$ cat config.mk
export PLATFORM = ihp-sg13g2
export DESIGN_NAME = async_fifo_rd_drain
export DESIGN_NICKNAME = d
export VERILOG_FILES = /design/src/rtl/async_fifo_rd_drain.sv
export SDC_FILE = /design/constraint.sdc
export NUM_CORES = 1
export LEC_CHECK = 0
export BUFFER_PORTS_ARGS = -buffer_cell sg13g2_buf_2
export CORE_UTILIZATION = 44
export DETAILED_ROUTE_END_ITERATION = 10
export PLACE_DENSITY_LB_ADDON = 0.12
export SETUP_SLACK_MARGIN = 0.2
export SLEW_MARGIN = 5
export SYNTH_ARGS = -nofsm -noshare
export SYNTH_HDL_FRONTEND = slang
export SYNTH_SLANG_ARGS = --single-unit
export TNS_END_PERCENT = 10
$ cat constraint.sdc
create_clock -name rclk -period 1.05 [get_ports rclk]
set_input_delay 0.105 -clock rclk [delete_from_list [all_inputs] [get_ports rclk]]
set_output_delay 0.105 -clock rclk [all_outputs]
set_load 0.02 [all_outputs]
$ cat src/rtl/async_fifo_rd_drain.sv
// Read-side drain engine for async_fifo_top, clocked in the read domain.
// It pops words from the FIFO read port while the 3-entry output buffer has
// room for them. The buffer absorbs the 1-cycle FIFO read latency, so the
// valid/ready stream can run at one word per cycle.
// Optional build macro ASYNC_FIFO_SEQ_CHECK_EN adds a sticky check that each
// delivered word is the previous delivered word + 1. It is for the
// incrementing-pattern self-test. Without the macro, seq_err is tied low.
module async_fifo_rd_drain #(
  parameter int DWIDTH = 8,
  parameter int CNTW   = 16
) (
  input  logic              rclk,
  input  logic              reset,
  input  logic              en,
  input  logic              empty,
  output logic              pop,
  input  logic [DWIDTH-1:0] rdata,
  output logic              m_valid,
  output logic [DWIDTH-1:0] m_data,
  input  logic              m_ready,
  output logic              busy,
  output logic [CNTW-1:0]   word_cnt,
  output logic              seq_err
);

  typedef enum logic [1:0] {
    IDLE = 2'd0,
    RUN  = 2'd1,
    STOP = 2'd2
  } state_t;

  state_t            state;
  logic [1:0]        occ;
  logic [1:0]        rd_ptr;
  logic [1:0]        wr_ptr;
  logic              inflight;
  logic [DWIDTH-1:0] q0;
  logic [DWIDTH-1:0] q1;
  logic [DWIDTH-1:0] q2;
  logic [2:0]        fill;
  logic              xfer;

  // Circular pointer over the three buffer slots.
  function automatic logic [1:0] ptr_inc(input logic [1:0] p);
    return (p == 2'd2) ? 2'd0 : p + 2'd1;
  endfunction

  // A pop is legal only if every word already owed to the buffer still fits.
  assign fill    = {1'b0, occ} + {2'b00, inflight};
  assign pop     = (state == RUN) && !empty && (fill < 3'd3);
  assign m_valid = (occ != 2'd0);
  assign xfer    = m_valid && m_ready;
  assign busy    = (state != IDLE);

  // The head-of-buffer slot drives the output word.
  always_comb begin
    case (rd_ptr)
      2'd0:    m_data = q0;
      2'd1:    m_data = q1;
      default: m_data = q2;
    endcase
  end

  // Drain control: RUN issues pops. STOP only drains words already owed.
  always_ff @(posedge rclk or posedge reset) begin
    if (reset) begin
      state <= IDLE;
    end else begin
      case (state)
        IDLE: if (en) state <= RUN;
        RUN:  if (!en) state <= STOP;
        STOP: begin
          if (en)
            state <= RUN;
          else if ((occ == 2'd0) && !inflight)
            state <= IDLE;
        end
        default: state <= IDLE;
      endcase
    end
  end

  // Output buffer. It captures rdata one cycle after each pop and releases
  // the head word on every transfer.
  always_ff @(posedge rclk or posedge reset) begin
    if (reset) begin
      q0       <= '0;
      q1       <= '0;
      q2       <= '0;
      rd_ptr   <= 2'd0;
      wr_ptr   <= 2'd0;
      occ      <= 2'd0;
      inflight <= 1'b0;
    end else begin
      inflight <= pop;
      if (inflight) begin
        case (wr_ptr)
          2'd0:    q0 <= rdata;
          2'd1:    q1 <= rdata;
          default: q2 <= rdata;
        endcase
        wr_ptr <= ptr_inc(wr_ptr);
      end
      if (xfer)
        rd_ptr <= ptr_inc(rd_ptr);
      case ({inflight, xfer})
        2'b10:   occ <= occ + 2'd1;
        2'b01:   occ <= occ - 2'd1;
        default: occ <= occ;
      endcase
    end
  end

  // Delivered-word counter. It wraps naturally, and only reset clears it.
  always_ff @(posedge rclk or posedge reset) begin
    if (reset)
      word_cnt <= '0;
    else if (xfer)
      word_cnt <= word_cnt + CNTW'(1);
  end

`ifdef ASYNC_FIFO_SEQ_CHECK_EN
  logic [DWIDTH-1:0] prev_word;
  logic              seeded;

  // Sequence checker. The first word after reset seeds the reference.
  // Any later break in the +1 pattern latches seq_err.
  always_ff @(posedge rclk or posedge reset) begin
    if (reset) begin
      prev_word <= '0;
      seeded    <= 1'b0;
      seq_err   <= 1'b0;
    end else if (xfer) begin
      if (seeded && (m_data != prev_word + DWIDTH'(1)))
        seq_err <= 1'b1;
      prev_word <= m_data;
      seeded    <= 1'b1;
    end
  end
`else
  assign seq_err = 1'b0;
`endif

endmodule

==> reports/metrics.cfg, run 1 <==
[run_status]
outcome=finished, final reports clean

[synth]
synth.cell_area_um2=3950
avgSynthCellArea_um2=21.1
syn_inst=187
ys_seq_elements=49
seq_area_frac_synth=0.608
yosysUniqueCellTypes=25
ys.warnings.count=1
synth_nets=200

[routing]
wl_um=6680
metal2_length_um=3900
drt_iter0_drc=78
wl_metal3_um=2730
routed_via_density=5.57
drc=0
drt_pass1_iterations=4
metal4RoutedLength_um=54
wl_per_cell_um=24.2
ant_nets=0
vias=1538
top_layer_used=Metal4

[worst_setup_path]
worstPathMaxFanout=3
worstPathRequired_ns=0.94
cp.arrival_ns=0.86
endpoint_kind=output pin
ff2ff_setup_slack_ns=0.10
cp-start-kind=flip-flop
critical_path_class=flip-flop to output pin

[cts]
cts_tree=built
cts_root_buf=buf_4
clock_path_buffers=2
cts_max_level=3
cts_buffers=9
insertion_delay_ns=0.23
cts.sinks=49
clkTransAtPathRegs_ns=0.04

[grt]
grt_pass1_vias=1726
groute.usage.overall=0.0568
grt_pass1_wl_um=10800
antenna_found_initial=0
grt_max_degree=9
grt_overflow_total=0

[power]
power_mw=6.13
power_density_nw_per_um2=1250
max-vdd-ir-drop_mv=7.46
leakagePower_nw=256

[cells_and_area]
finish.net_count=284
area_delta_synth_final_pct=24.4
antenna_cells=0
drive_gt1_frac=0.322
fin_cells=276

[place]
port_buffers=39
place_congestion=0.469
dp.cells=250
dp_hpwl_um=5060

[floorplan]
io_pins=41
start_util=0.463
die_area_um2=16800
die_w_um=130
nWellTaps=0
placementRows=24
core_um2=8530
fp.dieH_um=130

[timing]
fin_crit_ns=0.967
final_max_slew_viol_count=0
tightest_slew_ns=0.289
fmax_ghz=1.03
drv_fanout=0
clock_skew_ns=0.00586
relSlewSlack=0.885
rsz0062_at_grt=yes
hold_viol_final=0
finalSetupViolCount=0
period_share=0.921

[run]
drv_cap=0

[min_path]
hold_class=input port to flip-flop

-- report_power, final --
group	switching (mW)	internal (mW)
Clock	0.405	0.336
Sequential	0.253	3.40
Combinational	0.824	0.915
-- kinds of logic (layout without fill, tap and decap cells) --
kind of cell    count (synthesis)  count (layout)  synth area share
flops                          49              49             0.608
mux                            24              24             0.110
simple gates                   56              56             0.131
other cells                     1               1           0.00184
buf+inv                        13             102            0.0234
compound gates                 27              27            0.0630
xor+xnor                       17              17            0.0625
-- critical path: stages, from the launching register on --
cell and delay (ns):
dfrbpq_2 0.21, buf_1 0.08, nor2b_1 0.05, a21oi_1 0.04, o21ai_1 0.12, buf_2 0.13
-- stage by stage --
step                      hold slack, ns  setup TNS (ns)   util  cell area [um^2]  worst slack [ns]
after CTS                         0.0565               0  0.560              4780            0.0595
after global placement             0.224               0  0.525              4480            0.0735
final                             0.0693               0  0.575              4910            0.0833
after global routing              0.0500        -0.00689  0.575              4910          -0.00463
after floorplan                    0.158               0      -              3950            0.0442
after detailed placement           0.228               0  0.525              4480            0.0188
-- final cells by class --
| type | count | area (um^2) |
|---|---|---|
| tie | 1 | 7.26 |
| clock inverter | 7 | 38.1 |
| inverter | 4 | 23.6 |
| multi-input combinational | 124 | 1510 |
| clock buffer | 9 | 131 |
| fill | 459 | 3630 |
| sequential | 49 | 2410 |
| timing repair buffer | 82 | 789 |
-- synth_stat cells --
| cell | instances | share of area |
|---|---|---|
| dfrbpq_1 | 49 | 0.61 |
| mux2_1 | 24 | 0.11 |
| nand2_1 | 16 | 0.029 |
| o21ai_1 | 14 | 0.032 |
| nor2b_1 | 13 | 0.030 |
| xnor2_1 | 13 | 0.048 |
| a21oi_1 | 12 | 0.028 |
| nand3_1 | 7 | 0.016 |
| buf_1 | 6 | 0.011 |
| inv_1 | 4 | 0.0055 |
| nand2b_1 | 4 | 0.0092 |
| nand4_1 | 4 | 0.011 |
| xor2_1 | 4 | 0.015 |
| buf_2 | 3 | 0.0069 |
| and3_1 | 2 | 0.0064 |
| nor2_1 | 2 | 0.0037 |
| nor3_1 | 2 | 0.0046 |
| a21o_1 | 1 | 0.0032 |
| and2_1 | 1 | 0.0023 |
| and4_1 | 1 | 0.0037 |
| nor3_2 | 1 | 0.0041 |
| nor4_2 | 1 | 0.0055 |
| or2_1 | 1 | 0.0023 |
| or2_2 | 1 | 0.0028 |
| tielo | 1 | 0.0018 |
-- worst paths after layout --
path | startpoint | endpoint | cells after the start
min in group asynchronous | reset | word_cnt[15] | 2
max in group asynchronous | reset | occ[1] | 4
hold / removal | empty | inflight | 3
setup / recovery | rd_ptr[0] | m_data[2] | 5
setup reg to reg | occ[1] | word_cnt[4] | 5
hold reg to reg | word_cnt[15] | word_cnt[15] | 1
-- layout by cell type (no fill, tap or decap) --
cell type      Yosys  routed
o21ai_1           14      14
nor3_2             1       2
and4_1             1       1
buf_1              6      25
nor2b_1           13       5
inv_1              4      10
a21oi_1           12       8
and2_1             1       1
dlygate4sd3_1      0       1
nand3_1            7       7
tielo              1       1
a21oi_2            0       4
buf_8              0       5
or2_1              1       1
nand2b_1           4       4
xnor2_1           13      13
nand4_1            4       4
nor4_2             1       1
nand2_1           16      15
dfrbpq_2           0       6
dfrbpq_1          49      43
buf_2              3      49
nand2_2            0       1
and3_1             2       2
inv_2              0       1
buf_4              0      11
nor2_1             2       2
nor2b_2            0       8
xor2_1             4       4
a21o_1             1       1
or2_2              1       1
nor3_1             2       1
mux2_1            24      24
-- routing by layer --
| metal | track usage | up-vias |
|---|---|---|
| Metal5 | 0 | - |
| Metal4 | 0 | 0 |
| Metal3 | 0.0843 | 16 |
| Metal2 | 0.152 | 674 |
| Metal1 | - | 848 |
-- registers in the layout, indices dropped and copies added, names as in the netlist --
signal and cells:
state 2, q2 8, rd_ptr 2, occ 2, wr_ptr 2, inflight 1
q1 8, word_cnt 16, q0 8
-- timing repair --
| action | 4_1_cts | 5_1_grt |
|---|---|---|
| pin swaps | 5 | 21 |
| setup buffers | 6 | 3 |
| hold endpoints to repair | 1 | 0 |
| resized for setup | 15 | 26 |
| setup endpoints to repair | 42 | 45 |
| hold buffers | 1 | 0 |
Note: power is estimated with default switching activity, not from simulation.
==> run 2: changes to the inputs <==
Settings changed: PLACE_DENSITY set to 0.75, PLACE_DENSITY_LB_ADDON 0.12 to unset.
==> run 2 against run 1 <==
Total power decreased by 0.54%. First-iteration DRC count increased by 15%. Cell count decreased by 0.72%. Clock power about the same. Register-to-register slack got worse by 0.02 ns. Final area about the same. Non-clock buffer count decreased by 2. Worst setup slack got worse by 0.023 ns. Die area unchanged. Global-route usage decreased by 0.37 points. Wire length decreased by 2.8%. Hold slack improved by 0.0068 ns. Critical endpoint is now m_data[5]. Largest cell class unchanged.
==> reports/metrics.cfg, run 2 (synthesized netlist as in run 1, its figures left out) <==
[routing]
drc=0
vias=1543
wl_per_cell_um=23.7
wl_um=6490
routed_via_density=5.63
drt_pass1_iterations=4
drt_iter0_drc=90
ant_nets=0

[timing]
fin_setup_tns_ns=0
clock_skew_ns=0.00371
fin_crit_ns=0.990
drv_fanout=0
holdWs_ns=0.0760
finalSetupViolCount=0
rsz0062_at_grt=yes
final_max_slew_viol_count=0
hold_viol_final=0
period_share=0.943
final.setup.worst_slack_ns=0.0601
fmax_ghz=1.01
tightest_slew_ns=0.267
relSlewSlack=0.894

[floorplan]
die_area_um2=16800
die_w_um=130
fp.dieH_um=130
nWellTaps=0
io_pins=41
core_um2=8530
start_util=0.463
placementRows=24

[cells_and_area]
mostFrequentLayoutCells=47 x buf_2, 45 x dfrbpq_1, 24 x mux2_1
fill_cells=446
multi_input_comb_area_um2=1510
seqCellArea_um2=2410
area_delta_synth_final_pct=24.3
drive_gt1_frac=0.321
design_area_um2=4910
finish.net_count=282
largest_reg_flops=16
final_common_cell=buf_2
antenna_cells=0
largest-register=word_cnt

[min_path]
holdPathEnd=q0[2]
worstHoldStart=rdata[2]
hold_class=input port to flip-flop
hold_depth=2

[worst_setup_path]
rr_startpoint=word_cnt[3]
endpoint_kind=output pin
worstPathRequired_ns=0.94
critical_path_class=flip-flop to output pin
ff2ff_setup_slack_ns=0.08
worstPathMaxFanout=8
cp-start-kind=flip-flop
r2r_cells=5
cp.arrival_ns=0.88
worst_r2r_endpoint=word_cnt[11]

[place]
place_congestion=0.466
place_area_um2=4430
port_buffers=39
place_ws_ns=0.0376
dp_hpwl_um=4620

[cts]
insertion_delay_ns=0.23
cts_root_buf=buf_4
cts_tree=built
clock_path_buffers=2
cts.sinks=49
cts_max_level=3
clkTransAtPathRegs_ns=0.05
cts_buffers=9

[grt]
grt_max_degree=9
metal3_usage=0.0750
antenna_found_initial=0
top_usage_layer=Metal2
metal2_usage=0.147
use_metal4=0
grt_pass1_vias=1600
groute.usage.overall=0.0532
grt_pass1_wl_um=9930
grt_overflow_total=0

[power]
power_density_nw_per_um2=1240
max-vdd-ir-drop_mv=8.56
leakagePower_nw=259
power_mw=6.10

[run_status]
outcome=finished, final reports clean

[run]
drv_cap=0

-- run 2: changes by cell type in the layout (fill, tap and decap cells not counted), moves of 3 or more --
cell | previous run | this run
nand2_2 | 1 | 4
nor2b_2 | 8 | 5
buf_4 | 11 | 14
buf_1 | 25 | 22
nand2_1 | 15 | 12
nor2b_1 | 5 | 8
-- run 2: where the power goes --
part | switching (mW) | internal (mW) | total, mW
Combinational | 0.816 | 0.905 | 1.72
Sequential | 0.246 | 3.39 | 3.64
Clock | 0.405 | 0.336 | 0.741
Total | 1.47 | 4.63 | 6.10
-- run 2: area by class of cell --
| class | count | share of cell area |
|---|---|---|
| timing repair buffer | 80 | 0.162 |
| multi-input combinational | 124 | 0.307 |
| sequential | 49 | 0.491 |
| clock inverter | 7 | 0.00776 |
| clock buffer | 9 | 0.0266 |
| inverter | 4 | 0.00481 |
| tie | 1 | 0.00148 |
-- run 2: repair_timing --
item                       CTS  global route
setup endpoints to repair   42            52
gates resized for setup     18            26
setup buffers               10             3
pin swaps                    4            24
hold buffers                 1             0
hold endpoints to repair     1             0
-- run 2: worst max-delay path, cell delays in order, from the launching register on --
cell,delay [ns]
dfrbpq_2,0.21
buf_8,0.09
nor2b_1,0.07
a21oi_1,0.04
o21ai_1,0.11
buf_2,0.13
-- run 2: how the worst max path moves through the flow --
stage	depth (start not counted)	slack, ns	start	endpoint
final	5	0.06	rd_ptr[0]	m_data[5]
after global routing	5	-0.008	inflight	pop
after CTS	5	0.07	occ[0]	pop
after detailed placement	4	0.04	word_cnt[2]	word_cnt[13]
after global placement	4	0.07	word_cnt[6]	word_cnt[13]
after floorplan	4	0.04	word_cnt[4]	word_cnt[13]
-- run 2: per-stage QoR --
step | cells | util
3_3_place_gp | 244 | 0.519
6_report | 274 | 0.575
4_1_cts | 271 | 0.558
3_5_place_dp | 244 | 0.519
2_1_floorplan | 187 | -
5_1_grt | 274 | 0.575
-- run 2: routing by layer --
layer / part of all wire / wire length (um) / vias up
Metal4: 0.015 / 100 / 0
Metal1: - / - / 843
Metal5: 0 / 0 / -
Metal2: 0.59 / 3850 / 679
Metal3: 0.39 / 2540 / 21
==> run 3: changes to the inputs <==
Settings changed: CORE_ASPECT_RATIO set to 1.1.
==> run 3 against run 2 <==
The flow now finishes with violations (negative hold slack). Count of clock-buffer cells in the layout did not move. Non-clock buffer count is 3 lower. Utilization is 0.63 points lower. Final area is 1.7% lower. Register-to-register slack gained 0.02 ns. Critical endpoint is now m_data[2]. Largest cell class unchanged. Highest routed layer unchanged.
==> reports/metrics.cfg, run 3 (synthesized netlist as in run 1, its figures left out) <==
[cells_and_area]
largest-register=word_cnt
final_common_cell=buf_2
drive_gt1_frac=0.317
antenna_cells=0
mostFrequentLayoutCells=54 x buf_2, 46 x dfrbpq_1, 24 x mux2_1
finish.net_count=279
fin_cells=271
final_util=0.569
area_delta_synth_final_pct=22.2
design_area_um2=4820
largest_reg_flops=16

[cts]
cts_root_buf=buf_4
postCtsHoldBufs=1
insertion_delay_ns=0.23
clock_path_buffers=2
cts_tree=built
cts_max_level=3
cts.sinks=49
cts_buffers=9
clkTransAtPathRegs_ns=0.05

[floorplan]
nWellTaps=0
fp.dieH_um=134
placementRows=25
io_pins=41
core_um2=8480
die_area_um2=16800
die_w_um=125
start_util=0.465

[routing]
metal2_length_um=3680
wl_metal3_um=2550
drt_pass1_iterations=4
metal4RoutedLength_um=39
wl_per_cell_um=23.1
routed_via_density=5.59
vias=1514
ant_nets=0
drt_iter0_drc=74
drc=0
wl_um=6270

[grt]
grt_overflow_total=0
grt_pass1_vias=1560
grt_max_degree=9
groute.usage.overall=0.0532
antenna_found_initial=0
grt_pass1_wl_um=9840

[timing]
relSlewSlack=0.896
holdWs_ns=-0.00236
finalSetupViolCount=0
rsz0062_at_grt=yes
hold_viol_final=1
fin_setup_tns_ns=0
period_share=0.923
fin_crit_ns=0.969
clock_skew_ns=0.00193
final_max_slew_viol_count=0
drv_fanout=0
fmax_ghz=1.03
tightest_slew_ns=0.261

[min_path]
hold_class=input port to flip-flop

[worst_setup_path]
worst_path_dominant_cell_family=buffers and inverters
cp.arrival_ns=0.86
endpoint_kind=output pin
critical_path_class=flip-flop to output pin
slowest_stage=dfrbpq_2
worstPathMaxFanout=7
worstPathCellList=buf_4 > a21oi_1 > o21ai_1 > buf_2
worst-path-buf-inv=2
cp-start-kind=flip-flop
slowest_delay_ns=0.23
worstPathRequired_ns=0.94

[run_status]
violations=negative hold slack
outcome=finished, violations left

[place]
port_buffers=39
dp_hpwl_um=4750
place_area_um2=4460
dp.cells=246
place_congestion=0.465

[power]
power_density_nw_per_um2=1250
max-vdd-ir-drop_mv=6.79
leakagePower_nw=260

[run]
drv_cap=0

## run 3: cell types whose count changed in the layout (fill, tap and decap cells not counted), moves of 3 or more
cell | before | now
buf_8 | 5 | 2
nor2b_1 | 8 | 11
nor2b_2 | 5 | 2
buf_1 | 22 | 16
buf_2 | 47 | 54
## run 3: area by class of cell
type / instances / area, um^2
clock buffer: 9 / 131
clock inverter: 7 / 38.1
sequential: 49 / 2410
multi-input combinational: 124 / 1490
tie: 1 / 7.26
timing repair buffer: 77 / 728
fill: 439 / 3660
inverter: 4 / 23.6
## run 3: power breakdown
part           internal, mW  total (mW)  switching, mW
combinational         0.858        1.66          0.800
clock                 0.336       0.734          0.398
sequential             3.39        3.63          0.232
## run 3: routing by layer
layer / part of all wire / track usage
Metal5: 0 / 0
Metal3: 0.41 / 0.0781
Metal2: 0.59 / 0.143
Metal4: 0.0062 / 0
## run 3: path summary, 6_finish.rpt
kind	cells after the start	startpoint	slack, ns	end
min reg2reg	1	word_cnt[15]	0.28	word_cnt[15]
max reg2reg	5	word_cnt[0]	0.10	word_cnt[13]
min	2	empty	-0.002	inflight
max in group asynchronous	4	reset	0.62	q1[7]
min in group asynchronous	3	reset	0.18	q2[6]
max	4	rd_ptr[0]	0.08	m_data[2]
## run 3: per-stage QoR
step	setup WS (ns)	total power [mW]
after floorplan	0.0442	4.60
after global placement	0.0653	5.14
after detailed placement	0.0510	5.18
after CTS	0.0607	5.99
after global routing	-0.00642	6.32
final	0.0809	6.02
## run 3: worst reg2reg max path, stage delays in order, from the launching register on
cell and delay [ns]:
dfrbpq_1 0.19, nand3_1 0.17, nor3_2 0.14, buf_2 0.12, nand4_1 0.11, xnor2_1 0.11
## run 3: repair_timing
item | CTS | global route
pin swaps | 4 | 18
endpoints found under the setup margin | 40 | 45
hold endpoints to repair | 2 | 1
setup buffers | 4 | 4
resized for setup | 11 | 23
